===== src/rtl/armleocpu_defs.sv =====
// Shared TLB definitions: page number widths, PTE bit positions, FSM states
// and the entry record stored in the translation cache.
package armleocpu_defs;

    localparam int VPN_W = 20;
    localparam int PPN_W = 22;
    localparam int ACC_W = 8;

    typedef enum logic [2:0] {
        PTE_V, PTE_R, PTE_W, PTE_X, PTE_U, PTE_G, PTE_A, PTE_D
    } pte_bit_t;

    // Bare mode grants D A X W R V, i.e. unrestricted supervisor access.
    localparam logic [ACC_W-1:0] BARE_ACCESS = 8'hCF;

    typedef enum logic [1:0] {
        IDLE = 2'd0,
        REQ  = 2'd1,
        WAIT = 2'd2,
        RESP = 2'd3
    } tlb_state_t;

    typedef struct packed {
        logic [VPN_W-1:0] vpn;
        logic [PPN_W-1:0] ppn;
        logic [ACC_W-1:0] access;
    } tlb_entry_t;

    function automatic logic [PPN_W-1:0] bare_ppn(input logic [VPN_W-1:0] vpn);
        return PPN_W'(vpn);
    endfunction

endpackage


===== src/rtl/armleocpu_tlb_if.sv =====
// Lookup/response and page-table-walker signals of the TLB.
// slave = TLB side, master = requester plus walker side.
interface armleocpu_tlb_if;
    import armleocpu_defs::*;

    logic             matp_mode;
    logic             invalidate;
    logic             lu_valid;
    logic             lu_ready;
    logic [VPN_W-1:0] lu_vpn;

    logic             rsp_valid;
    logic [PPN_W-1:0] rsp_ppn;
    logic [ACC_W-1:0] rsp_access_bits;
    logic             rsp_pagefault;
    logic             rsp_accessfault;

    logic             ptw_resolve_request;
    logic             ptw_resolve_ack;
    logic [VPN_W-1:0] ptw_virtual_address;
    logic             ptw_resolve_done;
    logic             ptw_resolve_pagefault;
    logic             ptw_resolve_accessfault;
    logic [ACC_W-1:0] ptw_resolve_access_bits;
    logic [PPN_W-1:0] ptw_resolve_physical_address;

    modport slave (
        input  matp_mode, invalidate, lu_valid, lu_vpn,
               ptw_resolve_ack, ptw_resolve_done, ptw_resolve_pagefault,
               ptw_resolve_accessfault, ptw_resolve_access_bits,
               ptw_resolve_physical_address,
        output lu_ready, rsp_valid, rsp_ppn, rsp_access_bits, rsp_pagefault,
               rsp_accessfault, ptw_resolve_request, ptw_virtual_address
    );

    modport master (
        output matp_mode, invalidate, lu_valid, lu_vpn,
               ptw_resolve_ack, ptw_resolve_done, ptw_resolve_pagefault,
               ptw_resolve_accessfault, ptw_resolve_access_bits,
               ptw_resolve_physical_address,
        input  lu_ready, rsp_valid, rsp_ppn, rsp_access_bits, rsp_pagefault,
               rsp_accessfault, ptw_resolve_request, ptw_virtual_address
    );

endinterface


===== src/rtl/armleocpu_tlb_entry_array.sv =====
// Fully-associative TLB entry store with parallel tag compare.
// Latency: hit is combinational from lookup_vpn; writes/flush land on the next edge.
// Backpressure: none, write and flush are accepted every cycle (flush wins).
module armleocpu_tlb_entry_array
    import armleocpu_defs::*;
#(
    parameter int ENTRIES = 4
) (
    input  logic                       clk,
    input  logic                       sync_rst,
    input  logic [VPN_W-1:0]           lookup_vpn,
    output logic                       hit,
    output logic [PPN_W-1:0]           hit_ppn,
    output logic [ACC_W-1:0]           hit_access,
    input  logic                       write_en,
    input  logic [$clog2(ENTRIES)-1:0] write_idx,
    input  tlb_entry_t                 write_data,
    input  logic                       invalidate_all
);

    logic [ENTRIES-1:0] valid_q;
    tlb_entry_t         entry_q [ENTRIES];

    always_ff @(posedge clk) begin
        if (sync_rst || invalidate_all) begin
            valid_q <= '0;
        end else if (write_en) begin
            valid_q[write_idx] <= 1'b1;
        end
    end

    always_ff @(posedge clk) begin
        if (write_en) begin
            entry_q[write_idx] <= write_data;
        end
    end

    // Fills only happen after a miss, so at most one tag matches and OR-ing is safe.
    always_comb begin
        hit        = 1'b0;
        hit_ppn    = '0;
        hit_access = '0;
        for (int i = 0; i < ENTRIES; i++) begin
            if (valid_q[i] && (entry_q[i].vpn == lookup_vpn)) begin
                hit        = 1'b1;
                hit_ppn    = hit_ppn | entry_q[i].ppn;
                hit_access = hit_access | entry_q[i].access;
            end
        end
    end

endmodule


===== src/rtl/armleocpu_tlb.sv =====
// Sv32 TLB with round-robin refill from an external page table walker.
// Latency: 1 cycle from acceptance on hit or bare mode; miss adds the walk time.
// Backpressure: lu_ready only in IDLE; one lookup in flight, walker handshake via request/ack.
module armleocpu_tlb
    import armleocpu_defs::*;
#(
    parameter int ENTRIES = 4
) (
    input  logic            clk,
    input  logic            sync_rst,
    armleocpu_tlb_if.slave  bus
);

    localparam int IDX_W = $clog2(ENTRIES);

    tlb_state_t       state_q, state_d;
    logic [VPN_W-1:0] vpn_q;
    logic [IDX_W-1:0] victim_q;
    logic             pending_q;

    logic             rsp_valid_q, rsp_pf_q, rsp_af_q;
    logic [PPN_W-1:0] rsp_ppn_q, rsp_ppn_d;
    logic [ACC_W-1:0] rsp_acc_q, rsp_acc_d;
    logic             rsp_pf_d, rsp_af_d;

    logic             hit;
    logic [PPN_W-1:0] hit_ppn;
    logic [ACC_W-1:0] hit_access;
    logic             fill;
    tlb_entry_t       fill_data;

    assign fill_data = '{vpn:    vpn_q,
                         ppn:    bus.ptw_resolve_physical_address,
                         access: bus.ptw_resolve_access_bits};

    armleocpu_tlb_entry_array #(.ENTRIES(ENTRIES)) u_entries (
        .clk            (clk),
        .sync_rst       (sync_rst),
        .lookup_vpn     (bus.lu_vpn),
        .hit            (hit),
        .hit_ppn        (hit_ppn),
        .hit_access     (hit_access),
        .write_en       (fill),
        .write_idx      (victim_q),
        .write_data     (fill_data),
        .invalidate_all (bus.invalidate)
    );

    always_comb begin
        state_d   = state_q;
        rsp_ppn_d = '0;
        rsp_acc_d = '0;
        rsp_pf_d  = 1'b0;
        rsp_af_d  = 1'b0;
        fill      = 1'b0;
        case (state_q)
            IDLE: begin
                if (bus.lu_valid) begin
                    if (!bus.matp_mode) begin
                        state_d   = RESP;
                        rsp_ppn_d = bare_ppn(bus.lu_vpn);
                        rsp_acc_d = BARE_ACCESS;
                    end else if (hit && !bus.invalidate) begin
                        state_d   = RESP;
                        rsp_ppn_d = hit_ppn;
                        rsp_acc_d = hit_access;
                    end else begin
                        state_d = REQ;
                    end
                end
            end
            REQ: begin
                if (bus.ptw_resolve_ack) begin
                    state_d = WAIT;
                end
            end
            WAIT: begin
                if (bus.ptw_resolve_accessfault) begin
                    state_d  = RESP;
                    rsp_af_d = 1'b1;
                end else if (bus.ptw_resolve_pagefault) begin
                    state_d  = RESP;
                    rsp_pf_d = 1'b1;
                end else if (bus.ptw_resolve_done) begin
                    state_d   = RESP;
                    rsp_ppn_d = bus.ptw_resolve_physical_address;
                    rsp_acc_d = bus.ptw_resolve_access_bits;
                    // A flush seen at any point of this walk makes its result stale.
                    fill      = !pending_q && !bus.invalidate;
                end
            end
            RESP: begin
                state_d = IDLE;
            end
            default: begin
                state_d = IDLE;
            end
        endcase
    end

    always_ff @(posedge clk) begin
        if (sync_rst) begin
            state_q     <= IDLE;
            vpn_q       <= '0;
            victim_q    <= '0;
            pending_q   <= 1'b0;
            rsp_valid_q <= 1'b0;
            rsp_ppn_q   <= '0;
            rsp_acc_q   <= '0;
            rsp_pf_q    <= 1'b0;
            rsp_af_q    <= 1'b0;
        end else begin
            state_q     <= state_d;
            rsp_valid_q <= (state_d == RESP);
            rsp_ppn_q   <= rsp_ppn_d;
            rsp_acc_q   <= rsp_acc_d;
            rsp_pf_q    <= rsp_pf_d;
            rsp_af_q    <= rsp_af_d;
            if (state_q == IDLE && bus.lu_valid) begin
                vpn_q <= bus.lu_vpn;
            end
            if (bus.invalidate) begin
                victim_q <= '0;
            end else if (fill) begin
                victim_q <= victim_q + IDX_W'(1);
            end
            if (state_q == RESP) begin
                pending_q <= 1'b0;
            end else if (bus.invalidate && (state_q == REQ || state_q == WAIT)) begin
                pending_q <= 1'b1;
            end
        end
    end

    assign bus.lu_ready            = (state_q == IDLE);
    assign bus.ptw_resolve_request = (state_q == REQ);
    assign bus.ptw_virtual_address = vpn_q;
    assign bus.rsp_valid           = rsp_valid_q;
    assign bus.rsp_ppn             = rsp_ppn_q;
    assign bus.rsp_access_bits     = rsp_acc_q;
    assign bus.rsp_pagefault       = rsp_pf_q;
    assign bus.rsp_accessfault     = rsp_af_q;

endmodule


===== src/flat_wrapper.sv =====
// flat-port wrapper written by rule: the top's interface ports become plain ports
module armleocpu_tlb_flat import armleocpu_defs::*;
#(
    parameter int ENTRIES = 4
)
  (clk, sync_rst, bus_matp_mode, bus_invalidate, bus_lu_valid, bus_lu_vpn, bus_ptw_resolve_ack, bus_ptw_resolve_done, bus_ptw_resolve_pagefault, bus_ptw_resolve_accessfault, bus_ptw_resolve_access_bits, bus_ptw_resolve_physical_address, bus_lu_ready, bus_rsp_valid, bus_rsp_ppn, bus_rsp_access_bits, bus_rsp_pagefault, bus_rsp_accessfault, bus_ptw_resolve_request, bus_ptw_virtual_address);
  armleocpu_tlb_if bus_i ();
  input  logic clk;
  input  logic sync_rst;
  input wire logic [$bits(bus_i.matp_mode)-1:0] bus_matp_mode;
  input wire logic [$bits(bus_i.invalidate)-1:0] bus_invalidate;
  input wire logic [$bits(bus_i.lu_valid)-1:0] bus_lu_valid;
  input wire logic [$bits(bus_i.lu_vpn)-1:0] bus_lu_vpn;
  input wire logic [$bits(bus_i.ptw_resolve_ack)-1:0] bus_ptw_resolve_ack;
  input wire logic [$bits(bus_i.ptw_resolve_done)-1:0] bus_ptw_resolve_done;
  input wire logic [$bits(bus_i.ptw_resolve_pagefault)-1:0] bus_ptw_resolve_pagefault;
  input wire logic [$bits(bus_i.ptw_resolve_accessfault)-1:0] bus_ptw_resolve_accessfault;
  input wire logic [$bits(bus_i.ptw_resolve_access_bits)-1:0] bus_ptw_resolve_access_bits;
  input wire logic [$bits(bus_i.ptw_resolve_physical_address)-1:0] bus_ptw_resolve_physical_address;
  output wire logic [$bits(bus_i.lu_ready)-1:0] bus_lu_ready;
  output wire logic [$bits(bus_i.rsp_valid)-1:0] bus_rsp_valid;
  output wire logic [$bits(bus_i.rsp_ppn)-1:0] bus_rsp_ppn;
  output wire logic [$bits(bus_i.rsp_access_bits)-1:0] bus_rsp_access_bits;
  output wire logic [$bits(bus_i.rsp_pagefault)-1:0] bus_rsp_pagefault;
  output wire logic [$bits(bus_i.rsp_accessfault)-1:0] bus_rsp_accessfault;
  output wire logic [$bits(bus_i.ptw_resolve_request)-1:0] bus_ptw_resolve_request;
  output wire logic [$bits(bus_i.ptw_virtual_address)-1:0] bus_ptw_virtual_address;
  assign bus_i.matp_mode = bus_matp_mode;
  assign bus_i.invalidate = bus_invalidate;
  assign bus_i.lu_valid = bus_lu_valid;
  assign bus_i.lu_vpn = bus_lu_vpn;
  assign bus_i.ptw_resolve_ack = bus_ptw_resolve_ack;
  assign bus_i.ptw_resolve_done = bus_ptw_resolve_done;
  assign bus_i.ptw_resolve_pagefault = bus_ptw_resolve_pagefault;
  assign bus_i.ptw_resolve_accessfault = bus_ptw_resolve_accessfault;
  assign bus_i.ptw_resolve_access_bits = bus_ptw_resolve_access_bits;
  assign bus_i.ptw_resolve_physical_address = bus_ptw_resolve_physical_address;
  assign bus_lu_ready = bus_i.lu_ready;
  assign bus_rsp_valid = bus_i.rsp_valid;
  assign bus_rsp_ppn = bus_i.rsp_ppn;
  assign bus_rsp_access_bits = bus_i.rsp_access_bits;
  assign bus_rsp_pagefault = bus_i.rsp_pagefault;
  assign bus_rsp_accessfault = bus_i.rsp_accessfault;
  assign bus_ptw_resolve_request = bus_i.ptw_resolve_request;
  assign bus_ptw_virtual_address = bus_i.ptw_virtual_address;
  armleocpu_tlb #(.ENTRIES(ENTRIES)) u_core (.clk(clk), .sync_rst(sync_rst), .bus(bus_i));
endmodule

===== config.mk =====
export PLATFORM = asap7
export DESIGN_NAME = armleocpu_tlb_flat
export DESIGN_NICKNAME = d
export VERILOG_FILES = /design/src/rtl/armleocpu_defs.sv /design/src/rtl/armleocpu_tlb_if.sv /design/src/rtl/armleocpu_tlb_entry_array.sv /design/src/rtl/armleocpu_tlb.sv /design/src/flat_wrapper.sv
export SDC_FILE = /design/constraint.sdc
export NUM_CORES = 1
export LEC_CHECK = 0
export ABC_CLOCK_PERIOD_IN_PS = 360
export BUFFER_PORTS_ARGS = -buffer_cell BUFx2_ASAP7_75t_R
export CAP_MARGIN = 20
export CORE_MARGIN = 2.5
export CORE_UTILIZATION = 39
export CORNER = BC
export DETAILED_ROUTE_END_ITERATION = 8
export GPL_ROUTABILITY_DRIVEN = 0
export GPL_TIMING_DRIVEN = 0
export HOLD_SLACK_MARGIN = 2.0
export PLACE_DENSITY = 0.64
export SYNTH_ARGS = -nofsm -noshare
export SYNTH_HDL_FRONTEND = slang
export SYNTH_SLANG_ARGS = --single-unit

===== constraint.sdc =====
# times in ps, capacitances in fF
create_clock -name clk -period 360 [get_ports clk]
set_input_delay 108 -clock clk [delete_from_list [all_inputs] [get_ports clk]]
set_output_delay 108 -clock clk [all_outputs]
set_load 2 [all_outputs]

# After elaboration in Yosys (flattened, before gate mapping)

Memory sizes are Yosys's and may differ from the RTL's.
Cells that the tools add are included.

$add $sub $neg: 1
Eq/ne operators: 8
Mux-type cells: 44
Magnitude comparators: 2
Reductions and logical operators: 18
Bitwise operators: 8

Operators by type and width:

| cell                                                                  | count |
|---|---|
| 22-bit 2-to-1 mux                                                     | 10 |
| 20-bit equality test                                                  | 4 |
| 8-bit 2-to-1 mux                                                      | 10 |
| 22-bit OR                                                             | 3 |
| 22-bit one-hot mux with 2 select lines                                | 1 |
| 8-bit OR                                                              | 3 |
| 8-bit one-hot mux with 2 select lines                                 | 1 |
| 2-bit 2-to-1 mux                                                      | 7 |
| 1-bit 2-to-1 mux                                                      | 13 |
| 1-bit logical AND                                                     | 9 |
| 2-bit one-hot mux with 4 select lines                                 | 1 |
| 2-bit equality test, second input constant                            | 3 |
| 2-bit OR reduction                                                    | 3 |
| 4-bit OR                                                              | 1 |
| 2-bit by 3-bit < comparator with 1-bit output, second input constant  | 1 |
| 3-bit OR reduction                                                    | 1 |
| 2-bit by 1-bit adder with 2-bit output, second input constant         | 1 |
| 1-bit demux with 2-bit select                                         | 1 |
| 2-bit by 1-bit equality test with 1-bit output, second input constant | 1 |
| 2-bit by 1-bit >= comparator with 1-bit output, second input constant | 1 |
| 1-bit logical NOT                                                     | 2 |
| 2-bit logical NOT                                                     | 1 |
| 1-bit logical OR                                                      | 2 |
| 1-bit inverter                                                        | 1 |

Memories kept: 1
Memory bits (writable): 200
Logic and storage cells: 92
Bits in registers: 62

Memory list:

| name                     | depth | width | read ports | clocked after Yosys merged registers in | wr ports | line                            | text |
|---|---|---|---|---|---|---|---|
| u_core.u_entries.entry_q | 4     | 50    | 4          | 0                                       | 1        | armleocpu_tlb_entry_array.sv:22 | `tlb_entry_t entry_q [ENTRIES];` |

# Depth between registers and ports, before layout

Gate-level depths: netlist of the first run.

Depth in word-level cells: 13
Depth in mapped cells: 10
Mapped depth without buffers: 7

# Hierarchy

From an unflattened synthesis of the first run, not the netlist that was laid out.

Cells, all modules: 1383
Area total of the unflattened synthesis: 177.818 sq um

Modules (own cells, without submodules):

| module                    | area each (sq um) | instances | sequential area each (sq um) | cells each |
|---|---|---|---|---|
| armleocpu_tlb_entry_array | 142.097           | 1         | 59.486                       | 1105 |
| armleocpu_tlb             | 35.721            | 1         | 16.913                       | 278 |

# Least setup slack after synthesis of the first run

No wires, ideal clock.

Kind: input -> register
Start: input bus_lu_vpn[12]
End: register u_core.rsp_acc_q[4] (netlist: u_core.bus.rsp_access_bits[4])
Path buffers: 3
Stages on the path: 10
Arrival: 299.3 ps
Data required time: 344.9 ps
Slack: 45.7 ps
Path through: BUFx3 > AND2x2 > OR5x1 > OR4x1 > OR5x1 > BUFx6f > BUFx6f > OA22x2 > AOI21x1 > OA21x2

Cells in the longest elaborated chain, start to end: 13
Elaborated cells between the ends (all ways): 24
Those cells by class: 4 x eq/ne; 12 x mux; 3 x bitwise; 5 x reduce/logical

RTL lines:

| item                                      | line                            | text |
|---|---|---|
| start: declaration                        | flat_wrapper.sv:13              | `input wire logic [$bits(bus_i.lu_vpn)-1:0] bus_lu_vpn;` |
| 20-bit equality test                      | armleocpu_tlb_entry_array.sv:44 | `if (valid_q[i] && (entry_q[i].vpn == lookup_vpn)) begin` |
| 1-bit logical AND                         | armleocpu_tlb_entry_array.sv:44 |  |
| 8-bit 2-to-1 mux                          | armleocpu_tlb_entry_array.sv:44 |  |
| 8-bit OR                                  | armleocpu_tlb_entry_array.sv:47 | `hit_access = hit_access \| entry_q[i].access;` |
| 8-bit 2-to-1 mux                          | armleocpu_tlb_entry_array.sv:44 |  |
| 8-bit OR                                  | armleocpu_tlb_entry_array.sv:47 |  |
| 8-bit 2-to-1 mux                          | armleocpu_tlb_entry_array.sv:44 |  |
| 8-bit OR                                  | armleocpu_tlb_entry_array.sv:47 |  |
| 8-bit 2-to-1 mux                          | armleocpu_tlb_entry_array.sv:44 |  |
| 8-bit 2-to-1 mux (*)                      | armleocpu_tlb.sv:63             | `end else if (hit && !bus.invalidate) begin` |
| 8-bit 2-to-1 mux (*)                      | armleocpu_tlb.sv:59             | `if (!bus.matp_mode) begin` |
| 8-bit 2-to-1 mux (*)                      | armleocpu_tlb.sv:58             | `if (bus.lu_valid) begin` |
| 8-bit one-hot mux with 2 select lines (*) | armleocpu_tlb.sv:56             | `case (state_q)` |
| end signal: assignment                    | armleocpu_tlb.sv:116            | `rsp_acc_q <= rsp_acc_d;` |
| end: declaration                          | armleocpu_tlb.sv:23             | `logic [ACC_W-1:0] rsp_acc_q, rsp_acc_d;` |

Mark *: on every way between the ends. The rest lies on a longest branch, timed or not.
A chain may end at the register's enable or synchronous reset.

# Worst setup path after layout of the first run

Start: register u_core.state_q[0]
End: output bus_lu_ready

Cells in the longest elaborated chain, start to end: 1

RTL lines:

| item                     | line                 | text |
|---|---|---|
| start: declaration       | armleocpu_tlb.sv:16  | `tlb_state_t state_q, state_d;` |
| start signal: assignment | armleocpu_tlb.sv:113 | `state_q <= state_d;` |
| 2-bit logical NOT        | armleocpu_tlb.sv:135 | `assign bus.lu_ready = (state_q == IDLE);` |
| end: declaration         | flat_wrapper.sv:20   | `output wire logic [$bits(bus_i.lu_ready)-1:0] bus_lu_ready;` |

Every way passes these cells.

==> flow_metrics.py, run 1 <==
metrics = {
    "outcome": {
        "outcome": "complete, no violations",
    },
    "sta": {
        "relSlewSlack_pct": 83.09,
        "hold_viol": 0,
        "skew_ps": 7.245,
        "rsz0062_at_grt": "false",
        "setup_ws_ps": 41.50,
        "fmax_ghz": 3.140,
        "tns_ps": 0,
        "finalCritPeriodShare_pct": 88.47,
        "min_period_ps": 318.5,
        "finalSetupViolCount": 0,
        "worstMarginPinSlew_ps": 54.13,
        "drv_slew": 0,
    },
    "synthesis": {
        "synthesis.nets": 1239,
        "ys.flop_type": "DFFHQNx1",
        "ys_async_sr_fraction_pct": 0,
        "postSynthAreaPerCell_um2": 0.1411,
        "yosysTopAreaCellShare_pct": 45.90,
        "seq_area_frac_synth_pct": 45.90,
        "synth_top_cell_by_area": "DFFHQNx1",
        "synth-seq-cells": 262,
        "synth_area_leaders": "DFFHQNx1 46%, AO21x1 8.3%, OA21x2 7.1%, NOR2x1 6.8%, OAI22x1 5.3%",
        "syn_inst": 1180,
        "ys_warn_count": 1,
        "netlist_area_um2": 166.4,
        "synth.distinct_cells": 38,
    },
    "pwr": {
        "p_clk_share_pct": 36.6,
        "peakVddDrop_mv": 4.160,
        "total_power_mw": 2.608,
        "leakage_nw": 124.4,
        "internal_power_mw": 1.972,
        "swShare_pct": 24.40,
        "powerDensity_nw_per_um2": 14030,
        "combPwrFrac_pct": 13.2,
        "pwr-share-seq_pct": 50.2,
        "switching_power_mw": 0.6363,
    },
    "grt": {
        "grt_max_degree": 17,
        "track_usage_pct": 7.632,
        "m3_usage_pct": 15.20,
        "grt_pass1_vias": 10338,
        "use_m2_pct": 17.15,
        "grt_pass1_wl_um": 6334,
        "grt-ovfl-total": 0,
        "m4_usage_pct": 2.205,
        "grt_busiest_layer": "M2",
    },
    "drt": {
        "routed_wirelength_um": 4399,
        "drt_first_pass_iters": 4,
        "drc_errors": 0,
        "ant_nets": 0,
        "drt_iter0_drc": 308,
        "vias_per_cell": 7.804,
        "wl_per_cell_um": 2.968,
        "vias": 11566,
    },
    "worst_setup_path": {
        "end_kind": "output port",
        "cp.required_ps": 252,
        "critPathKind": "reg -> out",
        "worstRegToRegCells": 8,
        "worst_setup_path_start_kind": "register",
        "r2r_slack_ps": 91,
        "reg2reg_from": "u_core.state_q[1]$_SDFF_PP0_",
        "cp.arrival_ps": 211,
        "r2r-end": "u_core.u_entries.entry_q[1][46]$_DFFE_PP_",
        "cp_max_fo": 10,
    },
    "run": {
        "max_cap_viol_count": 0,
    },
    "finish": {
        "layout-drive-gt1-share_pct": 35.96,
        "final_cell_area_um2": 185.9,
        "final_util_pct": 44.61,
        "diodes": 0,
        "final_nets": 1366,
        "area_growth_pct": 11.66,
    },
    "clock_tree": {
        "htree_levels": 1,
        "cts_setup_buffers": 0,
        "cts.clk_slew.worst_paths_ps": 12,
        "hold_buffers": 0,
        "clock-sinks": 262,
        "clock-root-buffer": "BUFx4",
        "cts_resized": 0,
        "cts_buffers": 31,
        "clkLatencyLatePin_ps": 79,
        "cts_tree": "done",
        "clk_path_buf_depth": 3,
    },
    "die": {
        "dieWidth_um": 25.66,
        "start_util_pct": 39.95,
        "rows": 75,
        "die_height_um": 25.66,
        "die_area_um2": 658.3,
        "pin_count": 114,
        "core_um2": 416.6,
    },
    "min_path": {
        "min_path_cells": 1,
        "worst_hold_path.endpoint": "u_core.u_entries.valid_q[1]$_SDFFE_PP0P_",
        "hp-class": "reg -> reg",
        "hold_start": "u_core.u_entries.valid_q[1]$_SDFFE_PP0P_",
    },
    "place": {
        "portBuffers": 94,
        "place_ws_ps": 7.529,
        "placed_cell_area_um2": 177.7,
        "dpl.hpwl_um": 3187,
    },
}
## stage by stage
stage,cells,hold WS [ps]
after global placement,1424,36.20
after floorplan,1180,35.11
after global routing,1482,36.18
after detailed placement,1424,36.48
final,1482,36.68
after CTS,1482,36.78
## power groups by stage
stage,Sequential (mW),Clock (mW),Combinational [mW]
global route,1.31,0.994,0.359
finish,1.31,0.955,0.345
detailed placement,1.34,0,0.344
floorplan,1.34,0,0.271
CTS,1.31,0.958,0.346
global placement,1.34,0,0.343
## worst max path at each step
stage,depth (start not counted),end,slack [ps],startpoint
final,3,bus_lu_ready,41,u_core.state_q[0]$_SDFF_PP0_
after global routing,3,bus_lu_ready,32,u_core.state_q[0]$_SDFF_PP0_
after CTS,3,bus_lu_ready,40,u_core.state_q[0]$_SDFF_PP0_
after detailed placement,10,u_core.bus.rsp_ppn[11]$_SDFF_PP0_,8,bus_lu_vpn[0]
after global placement,10,u_core.bus.rsp_ppn[11]$_SDFF_PP0_,8,bus_lu_vpn[0]
after floorplan,10,u_core.bus.rsp_access_bits[4]$_SDFF_PP0_,46,bus_lu_vpn[12]
## worst max-delay path, cell delays in order (launching register included)
cell and delay, ps:
DFFHQNx1 47, AND2x2 30, BUFx2 27, BUFx2 22
## Yosys cell counts (9+ instances only)
cell type and count:
AND2x2 14, AO21x1 158, AO21x2 25, AO32x1 20
BUFx2 58, BUFx3 14, BUFx4f 9, BUFx6f 13
DFFHQNx1 262, INVx1 73, NAND2x1 84, NOR2x1 129
OA211x2 24, OA21x2 115, OA22x2 10, OAI22x1 60
OR4x1 18, XNOR2x2 33
## cell families (layout without fill, tap and decap cells)
logic type | count (synthesis) | count (layout) | synth area share, %
compound gates | 437 | 437 | 28.19
simple gates | 269 | 269 | 14.50
flops | 262 | 262 | 45.90
buf+inv | 168 | 320 | 7.122
xor+xnor | 44 | 44 | 4.292
## flip-flops by register name (all words and copies together) (netlist names)
signal,flops
u_core.bus.rsp_valid,1
u_core.u_entries.entry_q,200
u_core.pending_q,1
u_core.bus.rsp_ppn,22
u_core.bus.ptw_virtual_address,20
u_core.bus.rsp_pagefault,1
u_core.bus.rsp_access_bits,8
u_core.u_entries.valid_q,4
u_core.bus.rsp_accessfault,1
u_core.state_q,2
u_core.victim_q,2
## cell usage in the layout (no fill, tap or decap), types with 6 or more instances in the layout
master	instances
DFFHQNx1	262
BUFx2	163
AO21x1	158
NOR2x1	129
OA21x2	115
NAND2x1	84
INVx1	73
OAI22x1	60
XNOR2x2	33
BUFx8	28
AO21x2	25
OA211x2	24
AO32x1	20
BUFx4f	20
OR4x1	18
AND2x2	14
BUFx3	14
BUFx6f	13
OA22x2	10
AND3x1	8
AOI21x1	8
AO221x1	7
OR3x1	6
XNOR2x1	6
## cell type report
cell class | count | area, um^2
plain buffers | 95 | 8.661
clock buffers | 56 | 7.990
fillers | 2021 | 230.8
repair buffers | 94 | 6.853
clock inverters | 2 | 0.1895
well taps | 150 | 4.374
flip-flops and latches | 262 | 76.40
multi-input cells | 750 | 78.19
inverters | 73 | 3.193
## routing by layer
| metal | vias to the layer above | wire (um) |
|---|---|---|
| M1 | 4309 | - |
| M2 | 6486 | 1745 |
| M3 | 625 | 2067 |
| M4 | 142 | 355 |
| M5 | 4 | 230 |
| M6 | 0 | 0 |
| M7 | - | 0 |
Power figures use the tool's default switching activity.
==> run 2, diff against run 1 <==
--- a/config.mk
+++ b/config.mk
@@ -18,4 +18,6 @@
 export PLACE_DENSITY = 0.64
 export SYNTH_ARGS = -nofsm -noshare
 export SYNTH_HDL_FRONTEND = slang
+export SYNTH_HIERARCHICAL = 1
+export SYNTH_MINIMUM_KEEP_SIZE = 0
 export SYNTH_SLANG_ARGS = --single-unit
==> flow_metrics.py, run 2 <==
metrics = {
    "synthesis": {
        "synth.distinct_cells": 39,
        "synth_top_cell_by_area": "DFFHQNx1",
        "yosysMostFrequentCell": "DFFHQNx1",
        "netlist_top_cells_count": "262 x DFFHQNx1, 204 x AO21x1, 194 x INVx1",
        "yosysTopAreaCellShare_pct": 42.96,
        "syn_inst": 1383,
        "postSynthAreaPerCell_um2": 0.1286,
        "ys_async_sr_fraction_pct": 0,
        "ys_warn_count": 34,
        "ys.flop_type": "DFFHQNx1",
        "synth_area_leaders": "DFFHQNx1 43%, AO21x1 10%, AND2x2 7.0%, AND4x1 5.3%, INVx1 4.8%",
        "synth-seq-cells": 262,
        "synthesis.nets": 1442,
        "seq_area_frac_synth_pct": 42.96,
        "netlist_area_um2": 177.8,
    },
    "worst_setup_path": {
        "critPathKind": "in -> reg",
        "cp.required_ps": 414,
        "end_kind": "register",
        "cp_max_fo": 10,
        "worst_setup_path_start_kind": "input pin",
        "cp.arrival_ps": 386,
    },
    "pwr": {
        "powerDensity_nw_per_um2": 12320,
        "peakVddDrop_mv": 5.313,
        "leakage_nw": 139.1,
        "total_power_mw": 2.426,
    },
    "clock_tree": {
        "clock-root-buffer": "BUFx8",
        "clock-sinks": 262,
        "htree_levels": 1,
        "cts_buffers": 16,
        "cts.clk_slew.worst_paths_ps": 13,
        "clk_path_buf_depth": 3,
        "cts_setup_buffers": 0,
        "cts_resized": 0,
        "cts_tree": "done",
        "hold_buffers": 0,
        "clkLatencyLatePin_ps": 67,
    },
    "finish": {
        "regMostFlops": "u_core/u_entries/entry_q",
        "seqCellArea_um2": 76.40,
        "final_cell_area_um2": 196.8,
        "final_nets": 1573,
        "fin_cells": 1676,
        "layout-drive-gt1-share_pct": 37.50,
        "layout_common_cells": "262 x DFFHQNx1, 204 x AO21x1, 194 x INVx1",
        "n_fill_cell": 2299,
        "diodes": 0,
        "area_growth_pct": 10.70,
        "final_common_cell": "DFFHQNx1",
        "largest_reg_flops": 200,
        "multiInputGateArea_um2": 82.89,
    },
    "run": {
        "max_cap_viol_count": 0,
    },
    "place": {
        "placed_cell_area_um2": 190.6,
        "place_inst": 1652,
        "dpl.hpwl_um": 3593,
        "portBuffers": 113,
    },
    "sta": {
        "whs_ps": 36.62,
        "finalSetupViolCount": 0,
        "min_period_ps": 332.1,
        "drv_slew": 0,
        "rsz0062_at_grt": "false",
        "finalCritPeriodShare_pct": 92.24,
        "tns_ps": 0,
        "hold_viol": 0,
        "worstMarginPinSlew_ps": 56.94,
        "skew_ps": 7.338,
        "fmax_ghz": 3.011,
        "relSlewSlack_pct": 82.21,
    },
    "drt": {
        "ant_nets": 0,
        "vias": 13006,
        "routed_wirelength_um": 4937,
        "drc_errors": 0,
        "drt_first_pass_iters": 4,
        "vias_per_cell": 7.760,
        "wl_per_cell_um": 2.946,
        "drt_iter0_drc": 323,
    },
    "die": {
        "die_height_um": 26.35,
        "rows": 78,
        "pin_count": 114,
        "start_util_pct": 39.69,
        "core_um2": 448.1,
        "die_area_um2": 694.4,
        "dieWidth_um": 26.35,
    },
    "grt": {
        "grt_max_degree": 24,
        "grt-ovfl-total": 0,
        "track_usage_pct": 8.110,
        "grt_pass1_vias": 11508,
        "grt_pass1_wl_um": 7079,
    },
    "min_path": {
        "hp-class": "reg -> reg",
    },
    "outcome": {
        "outcome": "complete, no violations",
    },
}
## run 2: cell count changes after synthesis, moves of 30 or more
| cell | delta |
|---|---|
| AND2x2 | +128 |
| INVx1 | +121 |
| OA21x2 | -105 |
| AND4x1 | +89 |
| NAND2x1 | -71 |
| OAI22x1 | -60 |
| NOR2x1 | -48 |
| AO21x1 | +46 |
| AND5x1 | +31 |
| XNOR2x2 | -31 |
| OR4x2 | +30 |
## run 2: final cells by class
class	instances	area share (%)
multi-input cells	818	42.11
flip-flops and latches	262	38.81
inverters	194	4.311
clock inverters	3	0.4074
repair buffers	113	4.185
plain buffers	109	5.103
clock buffers	21	2.763
well taps	156	2.311
## run 2: cells by family (layout without fill, tap and decap cells)
family	count (synthesis)	in the layout	share of synthesized area (%)
buffers and inverters	303	440	10.42
flip-flops	262	262	42.96
AO/OA/AOI/OAI	324	324	18.10
XOR/XNOR	46	46	4.280
AND/OR/NAND/NOR	448	448	24.23
## run 2: worst paths after layout
check | startpoint | end | slack [ps] | cells past startpoint
worst max-delay path | bus_lu_vpn[12] | u_core/bus.rsp_ppn[17]$_SDFF_PP0_ | 28 | 12
worst min-delay path | u_core/u_entries/valid_q[3]$_SDFFE_PP0P_ | u_core/u_entries/valid_q[3]$_SDFFE_PP0P_ | 37 | 1
worst max register to register | u_core/u_entries/entry_q[0][42]$_DFFE_PP_ | u_core/bus.rsp_ppn[17]$_SDFF_PP0_ | 57 | 10
worst min register to register | u_core/u_entries/valid_q[3]$_SDFFE_PP0P_ | u_core/u_entries/valid_q[3]$_SDFFE_PP0P_ | 37 | 1
## run 2: per-stage QoR
| step | worst slack (ps) | utilization (%) |
|---|---|---|
| floorplan | 23.29 | - |
| global placement | -33.54 | 42.54 |
| finish | 27.93 | 43.93 |
| CTS | 37.51 | 43.93 |
| detailed placement | -33.89 | 42.54 |
| global route | 26.92 | 43.93 |
## run 2: where the power goes
part / internal (mW) / leakage, nW / total (mW) / switching (mW)
clock: 0.425 / 5.64 / 0.827 / 0.403
combinational: 0.167 / 93.4 / 0.341 / 0.174
sequential: 1.21 / 40.1 / 1.26 / 0.0432
total: 1.81 / 139 / 2.43 / 0.620
## run 2: worst max-delay path, stage by stage
cell	delay, ps
BUFx2	15
BUFx4f	19
OR2x2	16
AND4x1	22
AND4x1	38
BUFx3	27
AND2x2	16
AO221x1	23
AND4x2	37
BUFx6f	18
AO32x1	21
AO21x2	13
## run 2: routing by layer
| layer | up-vias | wire, um | track usage, % |
|---|---|---|---|
| M1 | 4915 | - | - |
| M6 | 0 | 1 | 0 |
| M3 | 882 | 2252 | 15.80 |
| M7 | - | 0 | 0 |
| M5 | 2 | 167 | 1.861 |
| M2 | 7095 | 1953 | 18.74 |
| M4 | 112 | 563 | 3.081 |
==> run 3, diff against run 2 <==
--- a/config.mk
+++ b/config.mk
@@ -5,12 +5,13 @@
 export SDC_FILE = /design/constraint.sdc
 export NUM_CORES = 1
 export LEC_CHECK = 0
-export ABC_CLOCK_PERIOD_IN_PS = 360
+export ABC_CLOCK_PERIOD_IN_PS = 340
 export BUFFER_PORTS_ARGS = -buffer_cell BUFx2_ASAP7_75t_R
 export CAP_MARGIN = 20
 export CORE_MARGIN = 2.5
 export CORE_UTILIZATION = 39
 export CORNER = BC
+export CTS_CLUSTER_DIAMETER = 5
 export DETAILED_ROUTE_END_ITERATION = 8
 export GPL_ROUTABILITY_DRIVEN = 0
 export GPL_TIMING_DRIVEN = 0
==> constraint.sdc (replaced) <==
# times in ps, capacitances in fF
create_clock -name clk -period 340 [get_ports clk]
set_input_delay 102 -clock clk [delete_from_list [all_inputs] [get_ports clk]]
set_output_delay 102 -clock clk [all_outputs]
set_load 2 [all_outputs]
==> flow_metrics.py, run 3 (synthesis results as in run 2) <==
metrics = {
    "outcome": {
        "outcome": "complete, no violations",
    },
    "die": {
        "core_um2": 448.1,
        "start_util_pct": 39.69,
        "die_height_um": 26.35,
        "dieWidth_um": 26.35,
        "die_area_um2": 694.4,
        "rows": 78,
        "pin_count": 114,
    },
    "finish": {
        "seqCellArea_um2": 76.40,
        "n_fill_cell": 2261,
        "diodes": 0,
        "multiInputGateArea_um2": 82.89,
        "regMostFlops": "u_core/u_entries/entry_q",
        "area_growth_pct": 16.84,
        "layout-drive-gt1-share_pct": 39.30,
        "largest_reg_flops": 200,
        "layout_common_cells": "262 x DFFHQNx1, 204 x AO21x1, 194 x INVx1",
        "final_common_cell": "DFFHQNx1",
        "final_nets": 1595,
    },
    "pwr": {
        "p_clk_share_pct": 52.4,
        "pwr-share-seq_pct": 37.5,
        "swShare_pct": 24.50,
        "internal_power_mw": 2.703,
        "combPwrFrac_pct": 10.1,
        "switching_power_mw": 0.8771,
        "peakVddDrop_mv": 7.264,
        "leakage_nw": 149.4,
        "powerDensity_nw_per_um2": 17230,
    },
    "place": {
        "portBuffers": 113,
        "dpl.hpwl_um": 3593,
    },
    "run": {
        "max_cap_viol_count": 0,
    },
    "drt": {
        "routed_wirelength_um": 4993,
        "vias_per_cell": 7.628,
        "drt_iter0_drc": 298,
        "ant_nets": 0,
        "drt_first_pass_iters": 4,
        "wl_per_cell_um": 2.901,
        "vias": 13127,
        "drc_errors": 0,
    },
    "worst_setup_path": {
        "end_kind": "register",
        "crit_chain": "BUFx2 > BUFx4f > OR2x2 > AND4x1 > AND4x1 > BUFx3 > AND2x2 > AO221x1 > AND4x2 > BUFx6f > AO32x1 > AO21x2",
        "cp_max_fo": 10,
        "r2r-end": "u_core/bus.rsp_ppn[17]$_SDFF_PP0_",
        "worstSetupEndpoint": "u_core/bus.rsp_ppn[17]$_SDFF_PP0_",
        "cp_num_cells": 12,
        "startpoint": "bus_lu_vpn[12]",
        "cp.required_ps": 396,
        "reg2reg_from": "u_core/u_entries/entry_q[0][42]$_DFFE_PP_",
        "r2r_slack_ps": 35,
        "max_stage_delay_ps": 39,
        "path_common_cell": "AND4x1",
        "cp.arrival_ps": 381,
        "crit_family": "simple AND/OR/NAND/NOR gates",
        "worst_setup_path_start_kind": "input pin",
        "path_buf_inv": 4,
        "critPathKind": "in -> reg",
        "worstRegToRegCells": 10,
        "crit_slowest_cell": "AND4x1",
    },
    "grt": {
        "grt_pass1_wl_um": 7197,
        "track_usage_pct": 8.313,
        "grt-ovfl-total": 0,
        "grt_max_degree": 15,
        "grt_pass1_vias": 11768,
    },
    "clock_tree": {
        "cts.clk_slew.worst_paths_ps": 8,
        "clkLatencyLatePin_ps": 72,
        "cts_tree": "done",
        "clk_path_buf_depth": 3,
        "cts_setup_buffers": 0,
        "clock-root-buffer": "BUFx8",
        "cts_resized": 0,
        "htree_levels": 2,
        "hold_buffers": 0,
        "cts_buffers": 38,
        "clock-sinks": 262,
    },
    "sta": {
        "tns_ps": 0,
        "min_period_ps": 325.8,
        "rsz0062_at_grt": "false",
        "skew_ps": 8.684,
        "drv_slew": 0,
        "relSlewSlack_pct": 82.96,
        "finalCritPeriodShare_pct": 95.83,
        "fmax_ghz": 3.069,
        "whs_ps": 36.67,
        "finalSetupViolCount": 0,
        "worstMarginPinSlew_ps": 54.54,
        "hold_viol": 0,
    },
    "min_path": {
        "hp-class": "reg -> reg",
    },
}
==> run 3: cell types whose count changed in the layout (fill, tap and decap cells not counted), sizes merged <==
cell,delta
BUF,+30
CKINVDC,+2
INV,+13
==> run 3: cell type report <==
cell class | instances | share of cell area (%)
Timing Repair Buffer | 113 | 3.965
Tap cell | 156 | 2.189
Multi-Input combinational cell | 818 | 39.89
Clock buffer | 51 | 6.884
Clock inverter | 18 | 1.375
Sequential cell | 262 | 36.77
Buffer | 109 | 4.835
Inverter | 194 | 4.084
==> run 3: worst register-to-register path, delay by kind of cell (launching register included) <==
family	cells	stage delay, ps
compound gates	3	62
flops	1	45
buf+inv	2	50
simple gates	5	135
==> run 3: worst min-delay path by stage <==
stage                     slack (ps)                                       end                                startpoint  cells past startpoint
after detailed placement          37  u_core/u_entries/valid_q[3]$_SDFFE_PP0P_  u_core/u_entries/valid_q[3]$_SDFFE_PP0P_                      1
after CTS                         37  u_core/u_entries/valid_q[3]$_SDFFE_PP0P_  u_core/u_entries/valid_q[3]$_SDFFE_PP0P_                      1
after floorplan                   35  u_core/u_entries/valid_q[0]$_SDFFE_PP0P_  u_core/u_entries/valid_q[0]$_SDFFE_PP0P_                      1
final                             37  u_core/u_entries/valid_q[3]$_SDFFE_PP0P_  u_core/u_entries/valid_q[3]$_SDFFE_PP0P_                      1
after global routing              38  u_core/u_entries/valid_q[3]$_SDFFE_PP0P_  u_core/u_entries/valid_q[3]$_SDFFE_PP0P_                      1
after global placement            36  u_core/u_entries/valid_q[3]$_SDFFE_PP0P_  u_core/u_entries/valid_q[3]$_SDFFE_PP0P_                      1
==> run 3: through the flow <==
| step | instances | area [um^2] | util, % | worst slack [ps] | total power, mW |
|---|---|---|---|---|---|
| 4_1_cts | 1721 | 207.8 | 46.37 | 24.15 | 3.589 |
| 5_1_grt | 1721 | 207.8 | 46.37 | 15.05 | 3.650 |
| 2_1_floorplan | 1383 | 177.8 | - | 9.290 | 1.632 |
| 3_3_place_gp | 1652 | 190.6 | 42.54 | -47.54 | 1.727 |
| 6_report | 1721 | 207.8 | 46.37 | 14.17 | 3.580 |
| 3_5_place_dp | 1652 | 190.6 | 42.54 | -47.89 | 1.730 |
==> run 3: routing by layer <==
| metal | routed length (um) | track usage [%] | vias to the layer above |
|---|---|---|---|
| M5 | 174 | 2.131 | 4 |
| M1 | - | - | 4984 |
| M7 | 0 | 0 | - |
| M2 | 1940 | 18.90 | 7042 |
| M6 | 2 | 0 | 0 |
| M4 | 617 | 3.724 | 137 |
| M3 | 2258 | 15.86 | 960 |
==> run 3: power by group through the flow <==
stage / clock (mW) / sequential (mW) / combinational, mW
after global routing: 1.93 / 1.34 / 0.376
after detailed placement: 0 / 1.37 / 0.359
after floorplan: 0 / 1.37 / 0.266
after global placement: 0 / 1.37 / 0.357
final: 1.88 / 1.34 / 0.361
after CTS: 1.89 / 1.34 / 0.361
